`src/rtl/pkt_fmt_pkg.sv`:
```
// Shared types and helpers for the packet formatter: FSM states, length codes,
// length decode and the "no channel" ID.
package pkt_fmt_pkg;

  typedef enum logic [2:0] {
    ST_IDLE    = 3'd0,
    ST_COLLECT = 3'd1,
    ST_REQ     = 3'd2,
    ST_SEND    = 3'd3,
    ST_DONE    = 3'd4
  } fmt_state_e;

  localparam logic [2:0] LEN_4  = 3'd0;
  localparam logic [2:0] LEN_8  = 3'd1;
  localparam logic [2:0] LEN_16 = 3'd2;
  localparam logic [2:0] LEN_32 = 3'd3;
  localparam logic [2:0] LEN_64 = 3'd4;

  // Widest channel-ID field (CH_NUM up to 7); narrower IDs take the low bits.
  localparam int unsigned MAX_IDW = 3;
  localparam logic [MAX_IDW-1:0] NO_CH = '1;

  // Map a length code to a beat count, never exceeding the buffer depth.
  function automatic int unsigned len_decode(input logic [2:0] sel,
                                             input int unsigned max_len);
    int unsigned len;
    case (sel)
      LEN_4:   len = 32'd4;
      LEN_8:   len = 32'd8;
      LEN_16:  len = 32'd16;
      LEN_32:  len = 32'd32;
      LEN_64:  len = 32'd64;
      default: len = max_len;
    endcase
    if (len > max_len) len = max_len;
    return len;
  endfunction

endpackage

```
`src/rtl/fmt_skid_buf.sv`:
```
// One-entry skid buffer holding a beat that arrived while the formatter was
// not accepting its channel.
module fmt_skid_buf #(
  parameter int unsigned DW = 8
) (
  input  logic          clk_i,
  input  logic          rstn_i,
  input  logic          push_i,
  input  logic          pop_i,
  input  logic [DW-1:0] data_i,
  output logic [DW-1:0] data_o,
  output logic          full_o
);

  // Push wins over pop so a simultaneous drain-and-refill keeps the entry full.
  always_ff @(posedge clk_i or negedge rstn_i) begin
    if (!rstn_i) begin
      full_o <= 1'b0;
      data_o <= '0;
    end else if (push_i) begin
      full_o <= 1'b1;
      data_o <= data_i;
    end else if (pop_i) begin
      full_o <= 1'b0;
    end
  end

endmodule

```
`src/rtl/pkt_formatter_p.sv`:
```
// Packet formatter: collects one channel's packet into a local buffer, then
// bursts it to the output interface with start/end framing and backpressure.
module pkt_formatter_p
  import pkt_fmt_pkg::*;
#(
  parameter int unsigned CH_NUM  = 3,
  parameter int unsigned DW      = 8,
  parameter int unsigned MAX_LEN = 64,
  parameter int unsigned IDW     = $clog2(CH_NUM + 1)
) (
  input  logic           clk_i,
  input  logic           rstn_i,
  output logic           fmt_id_req_o,
  output logic           f2a_ack_o,
  input  logic           a2f_val_i,
  input  logic [IDW-1:0] a2f_id_i,
  input  logic [DW-1:0]  a2f_data_i,
  input  logic [2:0]     pkglen_sel_i,
  input  logic           fmt_grant_i,
  input  logic           fmt_rdy_i,
  output logic           fmt_req_o,
  output logic [IDW-1:0] fmt_chid_o,
  output logic [31:0]    fmt_length_o,
  output logic [DW-1:0]  fmt_data_o,
  output logic           fmt_vld_o,
  output logic           fmt_start_o,
  output logic           fmt_end_o,
  output logic           err_ovf_o
);

  localparam int unsigned PW = $clog2(MAX_LEN) + 1;
  localparam logic [IDW-1:0] NO_ID = IDW'(NO_CH);

  fmt_state_e state_q, state_d;

  logic [IDW-1:0] ch_q;
  logic [PW-1:0]  len_q;
  logic [PW-1:0]  wr_ptr_q;
  logic [PW-1:0]  rd_ptr_q;
  logic           err_q;
  logic [DW-1:0]  mem [MAX_LEN];

  logic [CH_NUM-1:0] skid_full;
  logic [CH_NUM-1:0] skid_push;
  logic [CH_NUM-1:0] skid_pop;
  logic [DW-1:0]     skid_data [CH_NUM];

  logic          id_ok;
  logic          in_beat;
  logic          collecting;
  logic          cur_full;
  logic [DW-1:0] cur_data;
  logic          skid_wr;
  logic          a2f_wr;
  logic          wr_en;
  logic [DW-1:0] wr_data;
  logic          last_wr;
  logic          last_rd;
  logic          ovf;

  assign id_ok      = (a2f_id_i < IDW'(CH_NUM));
  assign in_beat    = a2f_val_i && id_ok;
  assign collecting = (state_q == ST_COLLECT);

  // Skid entry belonging to the channel being collected.
  always_comb begin
    cur_full = 1'b0;
    cur_data = '0;
    for (int i = 0; i < CH_NUM; i++) begin
      if (ch_q == IDW'(i)) begin
        cur_full = skid_full[i];
        cur_data = skid_data[i];
      end
    end
  end

  // A held skid beat always goes into the buffer ahead of new arbiter data.
  assign skid_wr   = collecting && cur_full;
  assign a2f_wr    = collecting && !cur_full && in_beat && (a2f_id_i == ch_q);
  assign wr_en     = skid_wr || a2f_wr;
  assign wr_data   = skid_wr ? cur_data : a2f_data_i;
  assign last_wr   = wr_en && (wr_ptr_q == len_q - PW'(1));
  assign last_rd   = (rd_ptr_q == len_q - PW'(1));
  assign f2a_ack_o = collecting && !last_wr;

  // Any valid beat not written to the buffer lands in its channel's skid.
  always_comb begin
    skid_push = '0;
    skid_pop  = '0;
    ovf       = 1'b0;
    for (int i = 0; i < CH_NUM; i++) begin
      skid_pop[i] = skid_wr && (ch_q == IDW'(i));
      if (in_beat && (a2f_id_i == IDW'(i)) && !a2f_wr) begin
        if (!skid_full[i] || skid_pop[i]) skid_push[i] = 1'b1;
        else                              ovf          = 1'b1;
      end
    end
  end

  for (genvar g = 0; g < CH_NUM; g++) begin : g_skid
    fmt_skid_buf #(.DW(DW)) u_skid (
      .clk_i  (clk_i),
      .rstn_i (rstn_i),
      .push_i (skid_push[g]),
      .pop_i  (skid_pop[g]),
      .data_i (a2f_data_i),
      .data_o (skid_data[g]),
      .full_o (skid_full[g])
    );
  end

  always_ff @(posedge clk_i or negedge rstn_i) begin
    if (!rstn_i) state_q <= ST_IDLE;
    else         state_q <= state_d;
  end

  // Next state and state-decoded outputs.
  always_comb begin
    state_d      = state_q;
    fmt_id_req_o = 1'b0;
    fmt_req_o    = 1'b0;
    fmt_vld_o    = 1'b0;
    fmt_start_o  = 1'b0;
    fmt_end_o    = 1'b0;
    fmt_data_o   = '0;
    case (state_q)
      ST_IDLE: begin
        fmt_id_req_o = 1'b1;
        if (id_ok) state_d = ST_COLLECT;
      end
      ST_COLLECT: begin
        if (last_wr) state_d = ST_REQ;
      end
      ST_REQ: begin
        fmt_req_o = 1'b1;
        if (fmt_grant_i) state_d = ST_SEND;
      end
      ST_SEND: begin
        fmt_vld_o   = 1'b1;
        fmt_data_o  = mem[rd_ptr_q[PW-2:0]];
        fmt_start_o = (rd_ptr_q == '0);
        fmt_end_o   = last_rd;
        if (fmt_rdy_i && last_rd) state_d = ST_DONE;
      end
      ST_DONE: begin
        fmt_id_req_o = 1'b1;
        state_d      = ST_IDLE;
      end
      default: state_d = ST_IDLE;
    endcase
  end

  always_ff @(posedge clk_i or negedge rstn_i) begin
    if (!rstn_i) begin
      ch_q     <= NO_ID;
      len_q    <= PW'(MAX_LEN);
      wr_ptr_q <= '0;
      rd_ptr_q <= '0;
      err_q    <= 1'b0;
    end else begin
      if (state_q == ST_IDLE && id_ok) begin
        ch_q     <= a2f_id_i;
        len_q    <= PW'(len_decode(pkglen_sel_i, MAX_LEN));
        wr_ptr_q <= '0;
        rd_ptr_q <= '0;
      end
      if (wr_en) wr_ptr_q <= wr_ptr_q + PW'(1);
      if (state_q == ST_SEND && fmt_rdy_i) rd_ptr_q <= rd_ptr_q + PW'(1);
      if (ovf) err_q <= 1'b1;
    end
  end

  // Packet storage; contents are only read after being written.
  always_ff @(posedge clk_i) begin
    if (wr_en) mem[wr_ptr_q[PW-2:0]] <= wr_data;
  end

  assign fmt_chid_o   = ch_q;
  assign fmt_length_o = 32'(len_q);
  assign err_ovf_o    = err_q;

endmodule

```
`config.mk`:
```
export PLATFORM = ihp-sg13g2
export DESIGN_NAME = pkt_formatter_p
export DESIGN_NICKNAME = d
export VERILOG_FILES = /design/src/rtl/pkt_fmt_pkg.sv /design/src/rtl/fmt_skid_buf.sv /design/src/rtl/pkt_formatter_p.sv
export SDC_FILE = /design/constraint.sdc
export NUM_CORES = 1
export LEC_CHECK = 0
export BUFFER_PORTS_ARGS = -buffer_cell sg13g2_buf_4
export CORE_AREA = 17 17 303 306
export CTS_CLUSTER_SIZE = 6
export DETAILED_ROUTE_END_ITERATION = 8
export DIE_AREA = 0 0 320 323
export GPL_ROUTABILITY_DRIVEN = 0
export PLACE_DENSITY_LB_ADDON = 0.15
export SETUP_SLACK_MARGIN = 0.2
export SYNTH_ARGS = -nofsm -noshare
export SYNTH_HDL_FRONTEND = slang
export SYNTH_SLANG_ARGS = --single-unit
export TNS_END_PERCENT = 100
```
`constraint.sdc`:
```
create_clock -name clk_i -period 1.77 [get_ports clk_i]
set_input_delay 0.2655 -clock clk_i [delete_from_list [all_inputs] [get_ports clk_i]]
set_output_delay 0.2655 -clock clk_i [all_outputs]
set_load 0.005 [all_outputs]
```
==> run metrics, run 1 <==
status=finished, violations left; failing checks=max-fanout violations, negative setup slack; final core utilization=78.8%; Top delay family on crit path=compound AO/OA/AOI/OAI gates; # hold bufs at CTS=0; WL final=102000 um; final worst path period share=120%; Synth area leaders=dfrbpq_1, mux2_1, mux4_1; Worst Setup Slack, final=-0.358 ns; Yosys reg bits=564; CTS Buf Count=111; Yosys cell types=37; worst slew pin tran=0.280 ns; Area Overhead vs Synth=27.2%; Initial Util=62.0%; crit path cell chain=buf_8 -> buf_16 -> mux4_1 -> nand2b_1 -> o21ai_1 -> a22oi_1 -> a221oi_1 -> o21ai_1 -> buf_4; dpl hpwl=73200 um; largest net degree at the start of global routing=17; Slew headroom=88.8%; simple-gate portion of the synthesized area=5.85%; CP required=1.50 ns; io pins=67; # Taps=0; Die X=320 um; vias per cell=6.29; Power Total=45.1 mW; slowest library cell on the worst path=a221oi_1; cell taking the most area after synthesis=dfrbpq_1; CP Max Fanout=7; antenna cells=0; RSZ-0062 raised after global routing=true; VDD IR max=19.5 mV; main combinational cell family by area after synthesis=multiplexers; GR Overflow Total=0; minimum clock period=2.13 ns; Mean Syn Cell Area=24.4 um^2; clk slew on worst S/H paths=0.02 ns; worst path bufs/invs=3; Clk Latency, worst-skew pair=0.34 ns; Clock Sink Count=564; Ys Warns=1; Worst Setup Start Kind=flip-flop; Final Setup Violations=8; compound-cell area share of the yosys netlist=2.78%; Core ar.=81000 um^2; Leak=1680 nW; final net count=2922; max-fanout violation count=1; 1st-pass router iterations=5; via count=18300; Clock Skews=0.0161 ns; port bufs=39; Synth Instances=2054; CTS tree=built; Final TNS setup=-2.29 ns; overall routing resource usage=12.6%; Chip Height=323 um; Worst Hold Class=in -> reg; Max Slew Vio Count=0; Max Cap Viol=0; layout cell share with drive strength beyond 1=17.9%; sequential-to-total area share from yosys stat=55.1%; mapped cell area=50200 um^2; number of remaining DRC errors=0; Antenna Nets Post-Route=0; Pwr Density=706 nW/um^2; share of the synthesized area in the top cell type=55.1%; CP most frequent cell=o21ai_1; H-Tree Depth=4; clock tree buffer depth=3; first-pass GRT wire length=149000 um; WS Path Type=reg -> out; die area=103000 um^2; clk root buf=buf_16; Rows=75; post-synthesis mux area share=29.9%; FMAX=0.470 GHz; Initial DRC Count=1117; Final Hold Viols=0; crit path DAT=1.86 ns; wire per inst=35.0 um; vias in the first global route=19200; initial antenna violation count=0; CP peak stage delay=0.27 ns; crit end category=primary output; post-synthesis xor/xnor area fraction=0.318%
## cell usage after synthesis (all sizes together)
library cell    n
inv            27
tielo           1
xor2            5
or4             1
tiehi           1
buf           268
nor2b          18
mux4          105
a21o           10
and4            2
and3           11
a221oi          8
nor3           28
mux2          606
and2           10
nor2           76
nand3b          4
nor4           16
nand3          35
or2            10
xnor2           6
nand2          63
nand4          24
or3             4
o21ai          69
a21oi          23
dfrbpq        564
a22oi          29
nand2b         30
## final timing paths
check	start	end	slack, ns	depth (start not counted)
hold reg to reg	mem[19][5]	mem[19][5]	0.31	1
max in group asynchronous	rstn_i	rd_ptr_q[0]	1.14	3
setup reg to reg	fmt_chid_o[0]	mem[0][4]	0.03	12
hold / removal	pkglen_sel_i[2]	len_q[6]	0.1	2
min in group asynchronous	rstn_i	fmt_chid_o[0]	0.13	1
setup / recovery	rd_ptr_q[0]	fmt_data_o[2]	-0.36	9
## area by class of cell
type,instances,area [um^2]
Timing Repair Buffer,468,7170
Multi-Input combinational cell,1193,19800
Fill cell,2740,17200
Tie cell,539,3910
Inverter,27,158
Sequential cell,564,27600
Clock buffer,113,5130
## metrics by stage
stage,setup slack [ns],cells,hold WS (ns),area (um^2)
4_1_cts,-0.352,2887,0.0394,62900
2_1_floorplan,0.242,2591,0.279,54100
3_5_place_dp,-0.201,2715,0.304,56000
3_3_place_gp,-0.208,2715,0.296,56000
6_report,-0.358,2904,0.0976,63800
5_1_grt,-0.507,2904,0.00789,63800
## power breakdown
group / internal [mW] / total (mW) / switching, mW
clock: 9.24 / 13.4 / 4.14
sequential: 19.5 / 20.2 / 0.670
combinational: 6.79 / 11.5 / 4.71
## placed cells by master, fill, tap and decap left out, types with 10 or more instances in the layout
cell / count
buf_2: 79
dfrbpq_2: 10
nand3_1: 35
tiehi: 512
nand2_1: 35
inv_1: 21
buf_16: 131
o21ai_1: 69
nor2b_1: 15
buf_4: 79
buf_1: 147
a21oi_1: 17
nand2_2: 28
nor2_1: 71
tielo: 27
or2_1: 10
mux4_1: 105
a22oi_1: 29
buf_8: 145
dfrbpq_1: 554
mux2_1: 600
nand4_1: 24
nand2b_1: 28
nor3_1: 21
## cells by family after synthesis
group / Yosys count
AOI/OAI and AO/OA: 139
DFF: 564
other: 2
xor gates and xnor gates: 11
buffers and inverters: 295
and+or+nand+nor: 332
muxes: 711
## flip-flops by register name (all words and copies together) (netlist names)
register and flops:
state_q 3, g_skid.u_skid.full_o 3, err_ovf_o 1, fmt_chid_o 2, mem 512, len_q 5, wr_ptr_q 7, g_skid.u_skid.data_o 24
rd_ptr_q 7
## layer usage
layer	GRT usage, %	vias to the layer above	wire (um)
Metal5	0.00331	-	12
Metal4	0.764	2	5290
Metal3	20.0	576	44100
Metal2	30.8	8628	52100
Metal1	-	9074	-
## repair_timing
action	CTS	global route
hold endpoints to repair	0	0
endpoints found under the setup margin	539	537
pin swaps	41	34
setup buffers	59	17
resized for setup	183	119
Power figures use the tool's default switching activity.
==> run 2, diff against run 1 <==
- CAP_MARGIN: default -> 20
- RECOVER_POWER: default -> 50
==> run metrics, run 2 (synthesis results as in run 1) <==
status=finished, violations left; failing checks=max-fanout violations, negative setup slack; port bufs=39; final instance area=63600 um^2; Worst Hold Class=in -> reg; Top delay family on crit path=compound AO/OA/AOI/OAI gates; crit path cell chain=buf_8 -> buf_16 -> mux4_1 -> nand2b_1 -> o21ai_1 -> a22oi_1 -> a221oi_1 -> o21ai_1 -> buf_4; Slew headroom=85.9%; R2R Setup Slk=-0.16 ns; final worst path period share=120%; largest net degree at the start of global routing=17; overall routing resource usage=12.6%; CP Max Fanout=7; RSZ-0062 raised after global routing=true; Power Total=44.9 mW; initial antenna violation count=0; Area Overhead vs Synth=26.9%; io pins=67; CP most frequent cell=o21ai_1; worst slew pin tran=0.354 ns; first-pass GRT wire length=149000 um; Initial Util=62.0%; Die X=320 um; Metal4 GRT Util=0.764%; # hold bufs at CTS=0; Filler cells=2758; GR Overflow Total=0; Worst Setup Start Kind=flip-flop; WS Path Type=reg -> out; Clock Skews=0.0157 ns; final core utilization=78.6%; H-Tree Depth=4; 1st-pass router iterations=5; Max Cap Viol=0; crit path DAT=1.85 ns; R2R cell count=12; CP required=1.50 ns; die area=103000 um^2; RR Endpoint=mem[0][4]; Worst Setup SP=rd_ptr_q[0]; Clock Sink Count=564; Final Setup Violations=448; dpl hpwl=73200 um; global route hottest layer=Metal2; clk slew on worst S/H paths=0.02 ns; Post-DP Area=56000 um^2; CP peak stage delay=0.27 ns; final net count=2922; Multi-input gate area=19800 um^2; max-fanout violation count=1; Leak=1680 nW; Rows=75; slowest library cell on the worst path=a221oi_1; number of remaining DRC errors=0; Metal3 usage=20.0%; CTS Buf Count=111; max FFs per register=512; Antenna Nets Post-Route=0; Chip Height=323 um; clock tree buffer depth=3; critical path endpoint=fmt_data_o[2]; FMAX=0.473 GHz; Worst Setup Slack, final=-0.346 ns; total stage count of the critical path=9; via count=18300; VDD IR max=19.5 mV; Clk Latency, worst-skew pair=0.34 ns; Final Hold Viols=0; Worst R2R Start=fmt_chid_o[0]; minimum clock period=2.12 ns; worst path bufs/invs=3; CTS tree=built; antenna cells=0; vias in the first global route=19200; Pwr Density=706 nW/um^2; wire per inst=34.9 um; Max Slew Vio Count=0; commonest non-fill, non-tap cell in the layout=mux2_1; vias per cell=6.29; Sequential Area=27600 um^2; layout cell share with drive strength beyond 1=17.0%; clk root buf=buf_16; hold_ws=0.0975 ns; # Taps=0; Metal2 GRT Util=30.8%; Initial DRC Count=1112; WL final=101000 um; commonest cells after routing, fill and taps aside=mux2_1, dfrbpq_1, tiehi, buf_1, buf_8; Core ar.=81000 um^2; crit end category=primary output
==> run 2: worst min path at each step <==
stage,startpoint,to,slack (ns),depth (start not counted)
floorplan,wr_ptr_q[6],wr_ptr_q[6],0.28,1
global placement,wr_ptr_q[6],wr_ptr_q[6],0.30,1
detailed placement,wr_ptr_q[6],wr_ptr_q[6],0.30,1
CTS,pkglen_sel_i[2],len_q[6],0.04,2
global route,pkglen_sel_i[2],len_q[6],0.008,2
finish,pkglen_sel_i[2],len_q[6],0.1,2
==> run 2: per-stage QoR <==
stage	std cells	setup WS, ns	setup TNS, ns
after floorplan	2591	0.242	0
after global placement	2715	-0.208	-1.23
after detailed placement	2715	-0.201	-4.02
after CTS	2887	-0.352	-2.67
after global routing	2904	-0.507	-117.97
final	2904	-0.346	-42.53
==> run 2: cell type report <==
type | count | share of cell area (%)
Clock buffer | 113 | 8.05
Inverter | 27 | 0.248
Multi-Input combinational cell | 1193 | 31.1
Sequential cell | 564 | 43.4
Tie cell | 539 | 6.15
Timing Repair Buffer | 468 | 11.1
==> run 2: repair_timing <==
item	4_1_cts	5_1_grt
pin swaps	41	34
setup buffers	59	17
gates resized for setup	183	119
setup endpoints to repair	539	537
==> run 2: power breakdown <==
| group | internal, mW | switching (mW) |
|---|---|---|
| registers | 19.5 | 0.666 |
| logic | 6.68 | 4.71 |
| clock network | 9.24 | 4.13 |
| total | 35.4 | 9.51 |
==> run 2: metal layers <==
metal,up-vias,wire (um)
Metal2,8627,52600
Metal1,9076,-
Metal5,-,57
Metal3,541,44200
Metal4,9,4690
==> run 3, diff against run 2 <==
- REMOVE_ABC_BUFFERS: default -> 1
- SETUP_SLACK_MARGIN: 0.2 -> default
==> run metrics, run 3 (synthesis results as in run 1) <==
status=finished, violations left; failing checks=max-fanout violations, negative setup slack; crit path DAT=1.89 ns; H-Tree Depth=4; Top delay family on crit path=buffers and inverters; clock tree buffer depth=3; die area=103000 um^2; largest net degree at the start of global routing=17; R2R Setup Slk=-0.16 ns; Antenna Nets Post-Route=0; vias per cell=6.37; clk root buf=buf_16; port bufs=39; CP required=1.50 ns; worst path bufs/invs=4; Initial DRC Count=1180; first-pass GRT wire length=154000 um; 1st-pass router iterations=5; Metal4 WL=4640 um; initial antenna violation count=0; commonest cells after routing, fill and taps aside=mux2_1, dfrbpq_1, tiehi, buf_1, buf_16; layout cell share with drive strength beyond 1=16.1%; Highest Signal Layer=Metal5; via count=18700; crit path cell chain=buf_8 -> buf_16 -> mux4_1 -> a22oi_1 -> a21oi_2 -> a21oi_2 -> or3_1 -> nand4_1 -> buf_4 -> buf_4; Power Total=44.9 mW; Worst Setup Start Kind=flip-flop; io pins=67; Final Hold Viols=0; Metal2 wire length=53400 um; CTS tree=built; Rows=75; max-fanout violation count=1; max FFs per register=512; Chip Height=323 um; CP peak stage delay=0.23 ns; Final Setup Violations=472; Clock Skews=0.00899 ns; final worst path period share=122%; number of remaining DRC errors=0; Worst Setup Slack, final=-0.390 ns; WL final=104000 um; Max Cap Viol=0; crit end category=primary output; worst slew pin tran=0.443 ns; Area Overhead vs Synth=26.5%; commonest non-fill, non-tap cell in the layout=mux2_1; # Taps=0; Slew headroom=82.3%; clk slew on worst S/H paths=0.02 ns; Final TNS setup=-37.22 ns; WS Path Type=reg -> out; minimum clock period=2.16 ns; overall routing resource usage=13.2%; Metal3 wire length=46300 um; VDD IR max=22.1 mV; FMAX=0.463 GHz; Worst Hold Class=in -> reg; final net count=2950; CP Max Fanout=5; Clk Latency, worst-skew pair=0.34 ns; GR Overflow Total=0; wire per inst=35.6 um; Leak=1690 nW; antenna cells=0; CTS Buf Count=111; RSZ-0062 raised after global routing=true; Max Slew Vio Count=0; Clock Sink Count=564; vias in the first global route=19700; slowest library cell on the worst path=dfrbpq_2; Initial Util=62.0%; Core ar.=81000 um^2; Pwr Density=707 nW/um^2; Die X=320 um; dpl hpwl=76700 um
run 3: per-layer routing:
layer	track usage, %	vias to the layer above
Metal5	0	-
Metal4	0.639	4
Metal3	21.2	596
Metal2	31.9	8937
Metal1	-	9147
run 3: timing repair:
action / 4_1_cts / 5_1_grt
pin swaps: 32 / 45
setup buffers: 33 / 34
gates resized for setup: 114 / 64
hold buffers: 0 / 0
endpoints found under the setup margin: 325 / 230
hold endpoints to repair: 0 / 0
run 3: final cells by class:
cell class                 instances  area (um^2)
timing repair buffer             496         6860
sequential                       564        27600
clock buffer                     113         5130
inverter                          27          163
fill                            2751        17500
multi-input combinational       1193        19800
tie                              539         3910
run 3: worst reg2reg max path, delay by kind of cell, from the launching register on:
kind	cells	stage delay, ns
buffers and inverters	4	0.66
flip-flops	1	0.19
multiplexers	1	0.14
AND/OR/NAND/NOR	3	0.82
run 3: worst paths after layout:
check | cells past startpoint | endpoint | from
setup / recovery | 10 | fmt_data_o[5] | rd_ptr_q[1]
setup reg to reg | 8 | mem[22][4] | state_q[2]
hold / removal | 2 | len_q[6] | pkglen_sel_i[2]
max in group asynchronous | 3 | rd_ptr_q[1] | rstn_i
hold reg to reg | 1 | mem[36][1] | mem[36][1]
min in group asynchronous | 1 | len_q[6] | rstn_i
run 3: report_power, final:
group	internal, mW	switching (mW)
logic	6.55	4.74
registers	19.5	0.649
clock network	9.24	4.17
run 3: per-stage QoR:
step | utilization, % | worst slack (ns) | instances | hold slack (ns) | instance area (um^2)
floorplan | - | -2.87 | 2323 | 0.279 | 51200
global placement | 70.0 | -0.262 | 2754 | 0.292 | 56700
detailed placement | 70.0 | -0.284 | 2756 | 0.301 | 56700
CTS | 77.6 | -0.453 | 2900 | 0.0585 | 62900
global route | 78.4 | -0.528 | 2932 | 0.0512 | 63500
finish | 78.4 | -0.390 | 2932 | 0.0986 | 63500
